==> config.mk <==
export PLATFORM = asap7
export DESIGN_NAME = fw_sram_wishbone_bridge_flat
export DESIGN_NICKNAME = d
export VERILOG_FILES = /design/src/rtl/fw_sram_wishbone_bridge_pkg.sv /design/src/rtl/fw_sram_wishbone_bridge_if.sv /design/src/rtl/fw_sram_wishbone_bridge_timeout.sv /design/src/rtl/fw_sram_wishbone_bridge.sv /design/src/flat_wrapper.sv
export SDC_FILE = /design/constraint.sdc
export NUM_CORES = 1
export LEC_CHECK = 0
export BUFFER_PORTS_ARGS = -buffer_cell BUFx4_ASAP7_75t_R
export CAP_MARGIN = 0
export CORE_AREA = 3 3 16.7 16.9
export CORNER = BC
export DETAILED_ROUTE_END_ITERATION = 10
export DIE_AREA = 0 0 19.7 19.9
export GPL_ROUTABILITY_DRIVEN = 0
export PLACE_DENSITY = 0.76
export SYNTH_ARGS = -nofsm -noshare
export SYNTH_HDL_FRONTEND = slang
export SYNTH_SLANG_ARGS = --single-unit
export TNS_END_PERCENT = 1
==> constraint.sdc <==
# times in ps, capacitances in fF
create_clock -name clock -period 790 [get_ports clock]
set_clock_uncertainty 20 [all_clocks]
set_input_delay 158 -clock clock [delete_from_list [all_inputs] [get_ports clock]]
set_output_delay 158 -clock clock [all_outputs]
set_load 5 [all_outputs]
==> src/rtl/fw_sram_wishbone_bridge_pkg.sv <==
// -----------------------------------------------------------------------------
// fw_sram_wishbone_bridge_pkg
// Shared definitions for the generic-SRAM-target to Wishbone-initiator bridge:
// the FSM state encoding, default widths, the Wishbone tag width and small
// helpers for deriving byte-lane counts and timeout counter widths.
// No ports (package).
// -----------------------------------------------------------------------------
package fw_sram_wishbone_bridge_pkg;

  // Bridge FSM: one request in flight at most, so two states are enough.
  typedef enum logic {
    IDLE = 1'b0,
    BUS  = 1'b1
  } bridge_state_t;

  localparam int DEFAULT_ADR_WIDTH = 32;
  localparam int DEFAULT_DAT_WIDTH = 32;
  localparam int DEFAULT_TIMEOUT   = 256;

  // Cycle tag is always driven zero, meaning non-atomic access.
  localparam int TGC_WIDTH = 4;

  // Number of byte lanes carried by a data word.
  function automatic int laneCount(input int datWidth);
    return datWidth / 8;
  endfunction

  // Counter width able to hold 0 .. timeout-1, never narrower than one bit.
  function automatic int counterWidth(input int timeout);
    return (timeout > 1) ? $clog2(timeout) : 1;
  endfunction

endpackage

==> src/rtl/fw_sram_wishbone_bridge_if.sv <==
// -----------------------------------------------------------------------------
// fw_sram_wishbone_bridge_if
// Two interfaces used by the bridge:
//   fw_sram_if : generic byte-enable SRAM port plus busy/error extensions.
//                master = requester (CPU/DMA), slave = bridge.
//   fw_wb_if   : Wishbone classic single-cycle initiator signals.
//                master = bridge (initiator), slave = Wishbone target.
// -----------------------------------------------------------------------------
interface fw_sram_if
  import fw_sram_wishbone_bridge_pkg::*;
#(
  parameter int ADR_WIDTH = DEFAULT_ADR_WIDTH,
  parameter int DAT_WIDTH = DEFAULT_DAT_WIDTH
) ();

  logic [ADR_WIDTH-1:0]            t_addr;
  logic                            t_read_en;
  logic                            t_write_en;
  logic [DAT_WIDTH-1:0]            t_write_data;
  logic [laneCount(DAT_WIDTH)-1:0] t_byte_en;
  logic [DAT_WIDTH-1:0]            t_read_data;
  logic                            t_busy;
  logic                            t_err;
  logic                            t_err_clr;

  modport master (
    output t_addr, t_read_en, t_write_en, t_write_data, t_byte_en, t_err_clr,
    input  t_read_data, t_busy, t_err
  );

  modport slave (
    input  t_addr, t_read_en, t_write_en, t_write_data, t_byte_en, t_err_clr,
    output t_read_data, t_busy, t_err
  );

endinterface

interface fw_wb_if
  import fw_sram_wishbone_bridge_pkg::*;
#(
  parameter int ADR_WIDTH = DEFAULT_ADR_WIDTH,
  parameter int DAT_WIDTH = DEFAULT_DAT_WIDTH
) ();

  logic [ADR_WIDTH-1:0]            i_adr;
  logic [DAT_WIDTH-1:0]            i_dat_w;
  logic [DAT_WIDTH-1:0]            i_dat_r;
  logic [laneCount(DAT_WIDTH)-1:0] i_sel;
  logic                            i_we;
  logic                            i_cyc;
  logic                            i_stb;
  logic                            i_ack;
  logic                            i_err;
  logic [TGC_WIDTH-1:0]            i_tgc;
  logic                            i_tga;
  logic                            i_tgd_w;
  logic                            i_tgd_r;

  modport master (
    output i_adr, i_dat_w, i_sel, i_we, i_cyc, i_stb, i_tgc, i_tga, i_tgd_w,
    input  i_dat_r, i_ack, i_err, i_tgd_r
  );

  modport slave (
    input  i_adr, i_dat_w, i_sel, i_we, i_cyc, i_stb, i_tgc, i_tga, i_tgd_w,
    output i_dat_r, i_ack, i_err, i_tgd_r
  );

endinterface

==> src/rtl/fw_sram_wishbone_bridge_timeout.sv <==
// -----------------------------------------------------------------------------
// fw_wb_timeout_counter
// Bus-cycle watchdog shared by Wishbone initiators. Counts cycles while
// enabled and flags expiry in the TIMEOUT-th counted cycle. TIMEOUT = 0
// disables the watchdog entirely (expired never asserts).
// Ports:
//   clock     in  posedge clock
//   reset     in  asynchronous active-high reset
//   i_clear   in  force the count back to zero (has priority over enable)
//   i_enable  in  count this cycle
//   o_expired out high in the cycle whose count equals TIMEOUT-1
// -----------------------------------------------------------------------------
module fw_wb_timeout_counter
  import fw_sram_wishbone_bridge_pkg::*;
#(
  parameter int TIMEOUT = DEFAULT_TIMEOUT
) (
  input  logic clock,
  input  logic reset,
  input  logic i_clear,
  input  logic i_enable,
  output logic o_expired
);

  if (TIMEOUT == 0) begin : g_disabled

    // Watchdog compiled out: inputs are intentionally left without effect.
    logic w_unused;
    assign w_unused  = ^{i_clear, i_enable, clock, reset};
    assign o_expired = 1'b0;

  end else begin : g_enabled

    localparam int CNT_W = counterWidth(TIMEOUT);
    localparam logic [CNT_W-1:0] LAST = CNT_W'(TIMEOUT - 1);

    logic [CNT_W-1:0] r_count;

    // Count enabled cycles, saturating at LAST so a caller that keeps the
    // counter enabled past expiry never sees the count wrap.
    always_ff @(posedge clock or posedge reset) begin
      if (reset) begin
        r_count <= '0;
      end else if (i_clear) begin
        r_count <= '0;
      end else if (i_enable && (r_count != LAST)) begin
        r_count <= r_count + 1'b1;
      end
    end

    assign o_expired = i_enable && (r_count == LAST);

  end

endmodule

==> src/rtl/fw_sram_wishbone_bridge.sv <==
// -----------------------------------------------------------------------------
// fw_sram_wishbone_bridge
// Generic-SRAM-target to Wishbone-initiator bridge. Each SRAM request is
// registered and issued as one Wishbone classic single cycle; the requester
// is stalled with t_busy until the cycle terminates.
// Ports:
//   clock  in   single clock, posedge
//   reset  in   asynchronous active-high reset
//   sram   fw_sram_if.slave  : t_addr/t_read_en/t_write_en/t_write_data/
//          t_byte_en/t_err_clr in; t_read_data/t_busy/t_err out
//   wb     fw_wb_if.master   : i_adr/i_dat_w/i_sel/i_we/i_cyc/i_stb and tags
//          out; i_dat_r/i_ack/i_err/i_tgd_r in
// Parameters: ADR_WIDTH, DAT_WIDTH, TIMEOUT (0 disables the bus watchdog).
// -----------------------------------------------------------------------------
module fw_sram_wishbone_bridge
  import fw_sram_wishbone_bridge_pkg::*;
#(
  parameter int ADR_WIDTH = DEFAULT_ADR_WIDTH,
  parameter int DAT_WIDTH = DEFAULT_DAT_WIDTH,
  parameter int TIMEOUT   = DEFAULT_TIMEOUT
) (
  input  logic     clock,
  input  logic     reset,
  fw_sram_if.slave sram,
  fw_wb_if.master  wb
);

  localparam int LANES = laneCount(DAT_WIDTH);

  bridge_state_t r_state;
  bridge_state_t w_nextState;

  logic [ADR_WIDTH-1:0] r_adr;
  logic [DAT_WIDTH-1:0] r_datW;
  logic [LANES-1:0]     r_sel;
  logic                 r_we;
  logic [DAT_WIDTH-1:0] r_readData;
  logic                 r_err;

  logic w_capture;
  logic w_ackDone;
  logic w_fail;
  logic w_inBus;
  logic w_expired;
  logic w_unused;

  assign w_inBus = (r_state == BUS);

  // Watchdog is held cleared outside BUS so it starts from zero on every
  // new cycle and counts each cycle the bus is held.
  fw_wb_timeout_counter #(
    .TIMEOUT (TIMEOUT)
  ) u_timeout (
    .clock     (clock),
    .reset     (reset),
    .i_clear   (!w_inBus),
    .i_enable  (w_inBus),
    .o_expired (w_expired)
  );

  // State register. Async reset abandons any in-flight cycle immediately,
  // which drops cyc/stb in the same cycle the reset arrives.
  always_ff @(posedge clock or posedge reset) begin
    if (reset) begin
      r_state <= IDLE;
    end else begin
      r_state <= w_nextState;
    end
  end

  // Next-state and event decode. In BUS the termination priority is
  // err, then ack, then watchdog expiry; a real termination in the expiry
  // cycle therefore wins over the timeout.
  always_comb begin
    w_nextState = r_state;
    w_capture   = 1'b0;
    w_ackDone   = 1'b0;
    w_fail      = 1'b0;
    case (r_state)
      IDLE: begin
        if (sram.t_read_en || sram.t_write_en) begin
          w_capture   = 1'b1;
          w_nextState = BUS;
        end
      end
      BUS: begin
        if (wb.i_err) begin
          w_fail      = 1'b1;
          w_nextState = IDLE;
        end else if (wb.i_ack) begin
          w_ackDone   = 1'b1;
          w_nextState = IDLE;
        end else if (w_expired) begin
          w_fail      = 1'b1;
          w_nextState = IDLE;
        end
      end
    endcase
  end

  // Request capture. Only sampled in IDLE, so anything the requester
  // presents while busy is ignored until the bridge is free again.
  // A write request wins when read and write are both asserted.
  always_ff @(posedge clock or posedge reset) begin
    if (reset) begin
      r_adr  <= '0;
      r_datW <= '0;
      r_sel  <= '0;
      r_we   <= 1'b0;
    end else if (w_capture) begin
      r_adr  <= sram.t_addr;
      r_datW <= sram.t_write_data;
      r_sel  <= sram.t_byte_en;
      r_we   <= sram.t_write_en;
    end
  end

  // Read data holds the last completed read. A failed read (bus error or
  // timeout) replaces it with zero; writes never touch it.
  always_ff @(posedge clock or posedge reset) begin
    if (reset) begin
      r_readData <= '0;
    end else if (w_ackDone && !r_we) begin
      r_readData <= wb.i_dat_r;
    end else if (w_fail && !r_we) begin
      r_readData <= '0;
    end
  end

  // Sticky error flag. Setting has priority over a clear in the same cycle
  // so a failure is never lost to a concurrent software clear.
  always_ff @(posedge clock or posedge reset) begin
    if (reset) begin
      r_err <= 1'b0;
    end else if (w_fail) begin
      r_err <= 1'b1;
    end else if (sram.t_err_clr) begin
      r_err <= 1'b0;
    end
  end

  // Wishbone drive. Write enable and byte selects are qualified with the
  // cycle so they are only asserted while cyc is high.
  assign wb.i_adr   = r_adr;
  assign wb.i_dat_w = r_datW;
  assign wb.i_sel   = w_inBus ? r_sel : '0;
  assign wb.i_we    = w_inBus && r_we;
  assign wb.i_cyc   = w_inBus;
  assign wb.i_stb   = w_inBus;
  assign wb.i_tgc   = '0;
  assign wb.i_tga   = 1'b0;
  assign wb.i_tgd_w = 1'b0;

  // Incoming data tag carries nothing this bridge uses.
  assign w_unused = wb.i_tgd_r;

  assign sram.t_read_data = r_readData;
  assign sram.t_busy      = w_inBus;
  assign sram.t_err       = r_err;

endmodule

==> src/flat_wrapper.sv <==
// flat-port wrapper written by rule: the top's interface ports become plain ports
module fw_sram_wishbone_bridge_flat import fw_sram_wishbone_bridge_pkg::*;
#(
  parameter int ADR_WIDTH = DEFAULT_ADR_WIDTH,
  parameter int DAT_WIDTH = DEFAULT_DAT_WIDTH,
  parameter int TIMEOUT   = DEFAULT_TIMEOUT
)
  (clock, reset, sram_t_addr, sram_t_read_en, sram_t_write_en, sram_t_write_data, sram_t_byte_en, sram_t_err_clr, sram_t_read_data, sram_t_busy, sram_t_err, wb_i_adr, wb_i_dat_w, wb_i_sel, wb_i_we, wb_i_cyc, wb_i_stb, wb_i_tgc, wb_i_tga, wb_i_tgd_w, wb_i_dat_r, wb_i_ack, wb_i_err, wb_i_tgd_r);
  fw_sram_if #(.ADR_WIDTH(ADR_WIDTH), .DAT_WIDTH(DAT_WIDTH)) sram_i ();
  fw_wb_if #(.ADR_WIDTH(ADR_WIDTH), .DAT_WIDTH(DAT_WIDTH)) wb_i ();
  input  logic clock;
  input  logic reset;
  input wire logic [$bits(sram_i.t_addr)-1:0] sram_t_addr;
  input wire logic [$bits(sram_i.t_read_en)-1:0] sram_t_read_en;
  input wire logic [$bits(sram_i.t_write_en)-1:0] sram_t_write_en;
  input wire logic [$bits(sram_i.t_write_data)-1:0] sram_t_write_data;
  input wire logic [$bits(sram_i.t_byte_en)-1:0] sram_t_byte_en;
  input wire logic [$bits(sram_i.t_err_clr)-1:0] sram_t_err_clr;
  output wire logic [$bits(sram_i.t_read_data)-1:0] sram_t_read_data;
  output wire logic [$bits(sram_i.t_busy)-1:0] sram_t_busy;
  output wire logic [$bits(sram_i.t_err)-1:0] sram_t_err;
  output wire logic [$bits(wb_i.i_adr)-1:0] wb_i_adr;
  output wire logic [$bits(wb_i.i_dat_w)-1:0] wb_i_dat_w;
  output wire logic [$bits(wb_i.i_sel)-1:0] wb_i_sel;
  output wire logic [$bits(wb_i.i_we)-1:0] wb_i_we;
  output wire logic [$bits(wb_i.i_cyc)-1:0] wb_i_cyc;
  output wire logic [$bits(wb_i.i_stb)-1:0] wb_i_stb;
  output wire logic [$bits(wb_i.i_tgc)-1:0] wb_i_tgc;
  output wire logic [$bits(wb_i.i_tga)-1:0] wb_i_tga;
  output wire logic [$bits(wb_i.i_tgd_w)-1:0] wb_i_tgd_w;
  input wire logic [$bits(wb_i.i_dat_r)-1:0] wb_i_dat_r;
  input wire logic [$bits(wb_i.i_ack)-1:0] wb_i_ack;
  input wire logic [$bits(wb_i.i_err)-1:0] wb_i_err;
  input wire logic [$bits(wb_i.i_tgd_r)-1:0] wb_i_tgd_r;
  assign sram_i.t_addr = sram_t_addr;
  assign sram_i.t_read_en = sram_t_read_en;
  assign sram_i.t_write_en = sram_t_write_en;
  assign sram_i.t_write_data = sram_t_write_data;
  assign sram_i.t_byte_en = sram_t_byte_en;
  assign sram_i.t_err_clr = sram_t_err_clr;
  assign sram_t_read_data = sram_i.t_read_data;
  assign sram_t_busy = sram_i.t_busy;
  assign sram_t_err = sram_i.t_err;
  assign wb_i_adr = wb_i.i_adr;
  assign wb_i_dat_w = wb_i.i_dat_w;
  assign wb_i_sel = wb_i.i_sel;
  assign wb_i_we = wb_i.i_we;
  assign wb_i_cyc = wb_i.i_cyc;
  assign wb_i_stb = wb_i.i_stb;
  assign wb_i_tgc = wb_i.i_tgc;
  assign wb_i_tga = wb_i.i_tga;
  assign wb_i_tgd_w = wb_i.i_tgd_w;
  assign wb_i.i_dat_r = wb_i_dat_r;
  assign wb_i.i_ack = wb_i_ack;
  assign wb_i.i_err = wb_i_err;
  assign wb_i.i_tgd_r = wb_i_tgd_r;
  fw_sram_wishbone_bridge #(.ADR_WIDTH(ADR_WIDTH), .DAT_WIDTH(DAT_WIDTH), .TIMEOUT(TIMEOUT)) u_core (.clock(clock), .reset(reset), .sram(sram_i), .wb(wb_i));
endmodule
==> flow_summary.toml, run 1 <==
[outcome]
status = "completed"

[critical_path]
reg2reg_from = "u_core.sram.t_busy"
cp_data_arrival_time_ps = 247
startpoint = "u_core.sram.t_busy"
cpMaxStageDelayCell = "DFFASRHQNx1"
slowest_delay_ps = 75
cp_max_fo = 39
crit_required_ps = 612
critPathCaptureType = "output port"
start_kind = "flop"
cp_cell_sequence = "BUFx3 > INVx1 > BUFx4"
critPathKind = "reg2out"

[grt]
grt_pass1_vias = 5515
grt_start_max_net_pins = 134
grt.total_usage = 0.06798
overflow = 0
grt_pass1_wl_um = 3295

[detailed_routing]
ant_nets = 0
remaining_drc_errors = 0
drt_wl_total_um = 2261
vias_per_cell = 6.471
dr_wl_m4_um = 325
avgRoutedWirePerCell_um = 2.408
wl_m3_um = 919
wl_m2_um = 679
drt_iter0_drc = 195
drt-pass1-iter-count = 4
vias = 6076

[power_and_ir_drop]
cellLeakagePower_nw = 55.75
pwr-share-clk = 0.131
switching_share = 0.3868
power_mw = 0.9728
seqPwrFrac = 0.341
power_frac_comb = 0.528
intPower_mw = 0.5964
power.switching_mw = 0.3763
ir_worst_vdd_mv = 2.008
powerDensity_nw_per_um2 = 8775

[sta]
rsz0062_at_grt = "false"
period_needed_ps = 424.7
fmax_ghz = 2.354
worst_slew_pin_slew_ps = 312.4
hold_viol = 0
fin_setup_tns_ps = 0
post-route-period-util = 0.5376
setup_violations = 0
maxSlewViolCount = 0
slew-limit-headroom = 0.02369

[placed_design]
port_buffers = 211
dpl.cell_count = 923
post-dp-hpwl_um = 1748
placed_cell_area_um2 = 108.7

[clock_tree]
cts_setup_buffers = 0
postCtsHoldBufs = 0
cts_max_level = 3
cts_tree = "built"
path_clk_slew_ps = 24
insertion_delay_ps = 50
cts_root_buf = "BUFx4"
clk_path_buf_depth = 2
cts.sinks = 111
cts_buffers = 9
cts-resized-gates = 0

[finish]
design_area_um2 = 110.9
layout.nets = 942
regArea_um2 = 42.08
area.growth.synth_to_final_pct = 33.45
diodes = 0
fillers = 979
stdcell_count = 939
multiInputGateArea_um2 = 31.99
drive_above_1_share = 0.4505

[synth]
synth_flop_cell = "DFFASRHQNx1"
yosysTopAreaCellShare = 0.5065
ys_types = 27
yosysWarnings = 1
postSynthCellCount = 542
syn-cell-area_um2 = 83.08
synthTopCellsByArea = "DFFASRHQNx1 51%, OA21x2 13%, AO31x2 9.0%"
yosysTopAreaCell = "DFFASRHQNx1"
async_reset_ff_frac = 1.000
synth_seq_cells = 111
ys_seq_area_frac = 0.5065
post_synth.cell_area_avg_um2 = 0.1533

[floorplan]
rows = 50
initial_core_util = 0.4504
design.die.area_um2 = 392.0
die_w_um = 19.70
core_um2 = 184.4
fp.dieH_um = 19.90
ioPinCount = 219

[run]
maxCapViolations = 0

[worst_hold_path]
hp-class = "reg2reg"
hold_start = "u_core.wb.i_adr[23]"
layer usage:
layer,track usage,vias up,part of all wire
M7,0,-,0
M6,0,0,0
M5,0.05977,0,0.15
M4,0.04226,177,0.14
M3,0.1160,436,0.41
M2,0.1228,3226,0.30
M1,-,2237,-
state kept, by name, indices dropped and copies added (netlist names):
name / count
u_core.sram.t_busy: 1
u_core.sram.t_err: 1
u_core.r_we: 1
u_core.wb.i_dat_w: 32
u_core.r_sel: 4
u_core.u_timeout.g_enabled.r_count: 8
u_core.sram.t_read_data: 32
u_core.wb.i_adr: 32
worst max-delay path, delay by kind of cell, from the launching register on:
kind,cells,cell delay (ps)
buffers and inverters,3,115
DFF,1,75
metrics by stage:
stage / hold WS, ps / utilization / setup WS (ps)
detailed placement: 27.75 / 0.5893 / 367.9
global placement: 27.66 / 0.5893 / 368.6
global route: 29.77 / 0.6011 / 352.6
floorplan: 26.91 / - / 407.0
CTS: 28.49 / 0.6011 / 361.4
finish: 28.48 / 0.6011 / 365.3
path summary, 6_finish.rpt:
check | to | slack, ps | cells after the start
max | sram_t_busy | 365 | 3
min | u_core.wb.i_adr[23] | 28 | 2
max reg2reg | u_core.wb.i_dat_w[13] | 396 | 5
min reg2reg | u_core.wb.i_adr[23] | 28 | 2
max in group asynchronous | u_core.wb.i_dat_w[13] | 490 | 3
min in group asynchronous | u_core.sram.t_read_data[10] | 126 | 2
final cells by class:
cell class,count,area share
tap,100,0.02630
tie,117,0.04616
multi-input combinational,275,0.2885
clock inverter,4,0.005523
sequential,111,0.3795
timing repair buffer,216,0.1987
clock buffer,12,0.01407
inverter,104,0.04116
Yosys cell counts, types with 2 or more instances:
library cell  instances
BUFx6f                2
AO31x2               32
DFFASRHQNx1         111
OR3x1                 4
NAND2x1              70
AO32x1               33
INVx1               104
AND3x1                2
NOR2x1                9
OR4x2                 2
XNOR2x2               3
OA21x2              103
BUFx2                44
BUFx12f               3
OAI21x1               7
OR5x1                 2
layout by cell type (no fill, tap or decap), drive strengths merged:
cell type	n
DFFASRHQN	111
CKINVDC	1
OR5	2
AO31	32
OAI21	7
XNOR2	3
AOI211	1
AO21	1
AO32	33
AND2	1
BUF	228
TIEHI	111
OA22	1
OR2	1
OA21	103
NAND2	71
OR3	5
TIELO	6
OR4	3
AND3	2
NOR2	9
INV	107
power by group through the flow:
stage	clock network [mW]	registers [mW]	logic (mW)
after floorplan	0	0.333	0.360
after global placement	0	0.337	0.512
after detailed placement	0	0.338	0.515
after CTS	0.130	0.332	0.516
after global routing	0.136	0.335	0.533
final	0.128	0.332	0.513
cells by family after synthesis:
family          after synthesis  share of synthesized area
buf+inv                     154                     0.1074
xor+xnor                      3                   0.005792
compound gates              178                     0.2775
other cells                   2                   0.001053
flops                       111                     0.5065
simple gates                 94                     0.1018
No activity file was read; power rests on OpenSTA's default activity.
==> inputs of run 2 (changes only) <==
--- a/config.mk
+++ b/config.mk
@@ -12,7 +12,7 @@
 export DETAILED_ROUTE_END_ITERATION = 10
 export DIE_AREA = 0 0 19.7 19.9
 export GPL_ROUTABILITY_DRIVEN = 0
-export PLACE_DENSITY = 0.76
+export PLACE_DENSITY = 0.79
 export SYNTH_ARGS = -nofsm -noshare
 export SYNTH_HDL_FRONTEND = slang
 export SYNTH_SLANG_ARGS = --single-unit
==> constraint.sdc (replaced) <==
# times in ps, capacitances in fF
create_clock -name clock -period 360 [get_ports clock]
set_clock_uncertainty 20 [all_clocks]
set_input_delay 72 -clock clock [delete_from_list [all_inputs] [get_ports clock]]
set_output_delay 72 -clock clock [all_outputs]
set_load 5 [all_outputs]
==> run 2 against run 1 <==
Against the previous run: final cell count rose by 1.1%; design area up 0.51%; critical path depth stayed put; clock-buffer cell count down 3; sequential power up 120%; global-route usage is 0.11 points higher; first-iteration DRC count is 46% lower; die area unchanged; combinational power up 120%; power is 120% higher; core utilization grew 0.31 points; critical path type unchanged; largest power group unchanged.
==> flow_summary.toml, run 2 (synthesis results as in run 1) <==
[grt]
grt_pass1_wl_um = 3344
grt_pass1_vias = 5587
grt.total_usage = 0.06904
grt_start_max_net_pins = 62
overflow = 0

[detailed_routing]
vias_per_cell = 6.456
ant_nets = 0
drt_iter0_drc = 105
vias = 6127
remaining_drc_errors = 0
drt-pass1-iter-count = 4
drt_wl_total_um = 2301
avgRoutedWirePerCell_um = 2.425

[finish]
layout_commonest_cell = "BUFx4"
final_util = 0.6042
drive_above_1_share = 0.4570
mostFrequentLayoutCells = "220 x BUFx4, 111 x DFFASRHQNx1, 111 x TIEHIx1"
layout.nets = 952
area.growth.synth_to_final_pct = 34.13
diodes = 0
design_area_um2 = 111.4

[sta]
slew-limit-headroom = 0.4168
post-route-period-util = 0.7875
period_needed_ps = 283.5
worst_slew_pin_slew_ps = 186.6
fin_setup_tns_ps = 0
hold_viol = 0
maxSlewViolCount = 0
fmax_ghz = 3.528
fin_hold_ws_ps = 16.54
rsz0062_at_grt = "false"
setup_violations = 0

[floorplan]
initial_core_util = 0.4504
design.die.area_um2 = 392.0
rows = 50
fp.dieH_um = 19.90
ioPinCount = 219
core_um2 = 184.4
die_w_um = 19.70

[clock_tree]
cts_tree = "built"
cts_max_level = 3
clk_path_buf_depth = 2
cts.sinks = 111
path_clk_slew_ps = 27
cts_root_buf = "BUFx4"
cts_setup_buffers = 0
cts-resized-gates = 0
insertion_delay_ps = 52
cts_buffers = 9
postCtsHoldBufs = 0

[critical_path]
cp_data_arrival_time_ps = 191
start_kind = "flop"
crit_required_ps = 268
reg2reg_slack_ps = 91
cp_max_fo = 9
critPathKind = "reg2out"
critPathCaptureType = "output port"
slowest_delay_ps = 70
cpMaxStageDelayCell = "DFFASRHQNx1"
cp_cell_sequence = "BUFx3 > NOR2x1 > BUFx4"

[placed_design]
port_buffers = 211
placed_cell_area_um2 = 109.6
post-dp-hpwl_um = 1821

[power_and_ir_drop]
cellLeakagePower_nw = 56.38
ir_worst_vdd_mv = 4.058
powerDensity_nw_per_um2 = 18800

[outcome]
status = "completed"

[worst_hold_path]
hp-class = "in2reg"

[run]
maxCapViolations = 0
-- run 2: where the power goes --
| group | internal (mW) | switching [mW] |
|---|---|---|
| logic | 0.543 | 0.580 |
| registers | 0.640 | 0.0855 |
| clock network | 0.0759 | 0.170 |
| total | 1.26 | 0.835 |
-- run 2: final cells by class --
type                       count  area [µm²]
tie                          117       5.118
tap                          100       2.916
inverter                     104       4.564
sequential                   111       42.08
multi-input combinational    275       31.99
fill                         958       73.00
clock inverter                 7      0.8894
timing repair buffer         226       22.96
clock buffer                   9      0.9185
-- run 2: per-stage QoR --
stage	total power [mW]	worst slack, ps	cells
2_1_floorplan	1.522	63.03	657
3_3_place_gp	1.865	87.15	933
3_5_place_dp	1.875	86.11	933
4_1_cts	2.111	76.21	949
5_1_grt	2.163	69.09	949
6_report	2.095	76.52	949
-- run 2: metal layers --
metal	GRT usage	vias to the layer above	wire (µm)
M4	0.03910	160	311
M6	0	0	0
M1	-	2257	-
M3	0.1207	446	971
M2	0.1256	3260	683
M7	0	-	0
M5	0.05967	4	335
-- run 2: critical path, delay by kind of cell, from the launching register on --
family                 cells  cell delay, ps
buffers and inverters      2              55
flip-flops                 1              70
AND/OR/NAND/NOR            1              12
-- run 2: path summary, 6_finish.rpt --
check                                                           start                          end  depth (start not counted)
worst max-delay path                               u_core.sram.t_busy                  wb_i_sel[2]                          3
worst min-delay path                                sram_t_byte_en[3]              u_core.r_sel[3]                          2
worst max register to register  u_core.u_timeout.g_enabled.r_count[2]  u_core.sram.t_read_data[17]                          4
worst min register to register                  u_core.wb.i_dat_w[10]        u_core.wb.i_dat_w[10]                          2
max in group asynchronous                                       reset          u_core.wb.i_adr[15]                          3
min in group asynchronous                                       reset  u_core.sram.t_read_data[19]                          3
==> inputs of run 3 (changes only) <==
--- a/config.mk
+++ b/config.mk
@@ -5,14 +5,15 @@
 export SDC_FILE = /design/constraint.sdc
 export NUM_CORES = 1
 export LEC_CHECK = 0
+export ABC_AREA = 1
 export BUFFER_PORTS_ARGS = -buffer_cell BUFx4_ASAP7_75t_R
 export CAP_MARGIN = 0
-export CORE_AREA = 3 3 16.7 16.9
+export CORE_AREA = 3 3 15.8 16
 export CORNER = BC
 export DETAILED_ROUTE_END_ITERATION = 10
-export DIE_AREA = 0 0 19.7 19.9
+export DIE_AREA = 0 0 18.8 19
 export GPL_ROUTABILITY_DRIVEN = 0
-export PLACE_DENSITY = 0.79
+export PLACE_DENSITY = 0.81
 export SYNTH_ARGS = -nofsm -noshare
 export SYNTH_HDL_FRONTEND = slang
 export SYNTH_SLANG_ARGS = --single-unit
==> constraint.sdc (replaced) <==
# times in ps, capacitances in fF
create_clock -name clock -period 230 [get_ports clock]
set_clock_uncertainty 20 [all_clocks]
set_input_delay 46 -clock clock [delete_from_list [all_inputs] [get_ports clock]]
set_output_delay 46 -clock clock [all_outputs]
set_load 5 [all_outputs]
==> run 3 against run 2 <==
Against the previous run: non-clock buffer count up 148; core utilization up 10 points; sequential power up 39%; final cell count up 12%; critical endpoint unchanged.
==> flow_summary.toml, run 3 <==
[power_and_ir_drop]
switching_share = 0.4154
ir_worst_vdd_mv = 6.766
seqPwrFrac = 0.375
power.switching_mw = 1.121
power_frac_comb = 0.484
powerDensity_nw_per_um2 = 23660
intPower_mw = 1.577
cellLeakagePower_nw = 53.97
pwr-share-clk = 0.141
power_mw = 2.698

[synth]
synth_xor_area_frac = 0.006633
async_reset_ff_frac = 1.000
postSynthCellCount = 495
synth_comb_area_leader = "compound AO/OA/AOI/OAI gates"
yosysWarnings = 1
synthAdderAreaFrac = 0
synth_common_cells = "111 x DFFASRHQNx1, 109 x INVx1, 78 x NOR2x1"
synth_compound_area_frac = 0.1554
post_synth.cell_area_avg_um2 = 0.1465
yosysMostFrequentCell = "DFFASRHQNx1"
synthTopCellsByArea = "DFFASRHQNx1 58%, NOR2x1 9.4%, AO21x1 9.2%"
synth-simple-area-share = 0.1534
synth_flop_cell = "DFFASRHQNx1"
syn-cell-area_um2 = 72.54
ys_seq_area_frac = 0.5801
yosysTopAreaCell = "DFFASRHQNx1"
ys_types = 21
synth_seq_cells = 111
yosysTopAreaCellShare = 0.5801

[worst_hold_path]
hp-class = "in2reg"
hold_path_depth = 3

[grt]
grt.total_usage = 0.07454
grt_start_max_net_pins = 49
grt_pass1_wl_um = 3330
overflow = 0
grt_pass1_vias = 5837

[critical_path]
crit_family = "flip-flops"
cp_cell_sequence = "BUFx6f > BUFx6f > NOR2x1 > BUFx6f"
cp_max_fo = 7
slowest_delay_ps = 49
cp_data_arrival_time_ps = 161
r2r_cells = 7
crit_required_ps = 164
critPathKind = "reg2out"
cpMostUsedCell = "BUFx6f"
start_kind = "flop"
worst-path-buf-inv = 3
critPathCaptureType = "output port"
cp_num_cells = 4
cpMaxStageDelayCell = "DFFASRHQNx1"

[sta]
post-route-period-util = 0.9857
worst_slew_pin_slew_ps = 90.31
slew-limit-headroom = 0.7178
fin_hold_ws_ps = 1.771
hold_viol = 0
fmax_ghz = 4.411
setup_violations = 0
period_needed_ps = 226.7
setup_ws_ps = 3.280
maxSlewViolCount = 0
rsz0062_at_grt = "true"
fin_setup_tns_ps = 0

[detailed_routing]
vias_per_cell = 5.822
vias = 6189
dr_wl_m4_um = 510
drt_wl_total_um = 2329
wl_m3_um = 974
wl_m2_um = 694
drt_iter0_drc = 142
avgRoutedWirePerCell_um = 2.191
drt-pass1-iter-count = 3
ant_nets = 0
remaining_drc_errors = 0

[run]
maxCapViolations = 0

[clock_tree]
clk_path_buf_depth = 2
cts_tree = "built"
cts_root_buf = "BUFx4"
cts_max_level = 3
path_clk_slew_ps = 26
cts.sinks = 111
cts_buffers = 9
insertion_delay_ps = 51

[floorplan]
die_w_um = 18.80
rows = 47
initial_core_util = 0.4485
fp.dieH_um = 19
core_um2 = 161.7
design.die.area_um2 = 357.2
ioPinCount = 219

[placed_design]
dpl.cell_count = 896
post-place-ws_ps = 10.13
port_buffers = 211
post-dp-hpwl_um = 1703
placed_cell_area_um2 = 101.0

[finish]
layout_commonest_cell = "BUFx4"
mostFrequentLayoutCells = "212 x BUFx4, 149 x BUFx2, 111 x DFFASRHQNx1, 111 x TIEHIx1, 108 x INVx1"
regArea_um2 = 42.08
final_util = 0.7053
drive_above_1_share = 0.4169
fillers = 691
multiInputGateArea_um2 = 22.88
stdcell_count = 1063
design_area_um2 = 114.1
layout.nets = 1072
area.growth.synth_to_final_pct = 57.25
diodes = 0

[outcome]
status = "completed"
run 3: layer usage:
metal	up-vias	GRT usage
M1	2285	-
M2	3260	0.1423
M3	541	0.1277
M4	101	0.07221
M5	2	0.03043
M6	0	0
M7	-	0
run 3: layout make-up:
type	count	area share
well taps	94	0.02403
clock inverters	7	0.005880
multi-input cells	241	0.2006
clock buffers	9	0.008053
inverters	110	0.04244
repair buffers	374	0.3053
flip-flops and latches	111	0.3689
tie cells	117	0.04487
run 3: worst register-to-register path, stage by stage (launching register included):
cell	delay, ps
DFFASRHQNx1	49
BUFx6f	17
BUFx6f	15
BUFx3	17
OA21x2	19
BUFx6f	26
NOR2x1	36
AO21x1	14
run 3: repair_timing:
action | 4_1_cts | 5_1_grt
hold buffers | 107 | 42
pin swaps | 0 | 2
endpoints found under the hold margin | 123 | 42
gates cloned | 0 | 0
setup buffers | 3 | 0
endpoints found under the setup margin | 8 | 24
gates resized for setup | 5 | 11
run 3: power groups by stage:
stage / Sequential [mW] / Clock, mW / Combinational (mW)
2_1_floorplan: 1.01 / 0 / 0.772
3_3_place_gp: 1.02 / 0 / 1.22
5_1_grt: 1.02 / 0.406 / 1.36
3_5_place_dp: 1.03 / 0 / 1.23
4_1_cts: 1.01 / 0.386 / 1.28
6_report: 1.01 / 0.382 / 1.31
run 3: cell families after synthesis:
family / count (synthesis)
buf+inv: 141
simple gates: 122
compound gates: 116
flops: 111
xor+xnor: 3
other cells: 2
run 3: final timing paths:
path | startpoint | end | slack [ps]
max in group asynchronous | reset | u_core.wb.i_adr[2] | 117
worst max register to register | u_core.sram.t_busy | u_core.wb.i_dat_w[10] | 4
worst min register to register | u_core.sram.t_read_data[14] | u_core.sram.t_read_data[14] | 18
min in group asynchronous | reset | u_core.sram.t_read_data[13] | 5
worst min-delay path | sram_t_write_data[27] | u_core.wb.i_dat_w[27] | 2
worst max-delay path | u_core.sram.t_busy | wb_i_sel[2] | 3
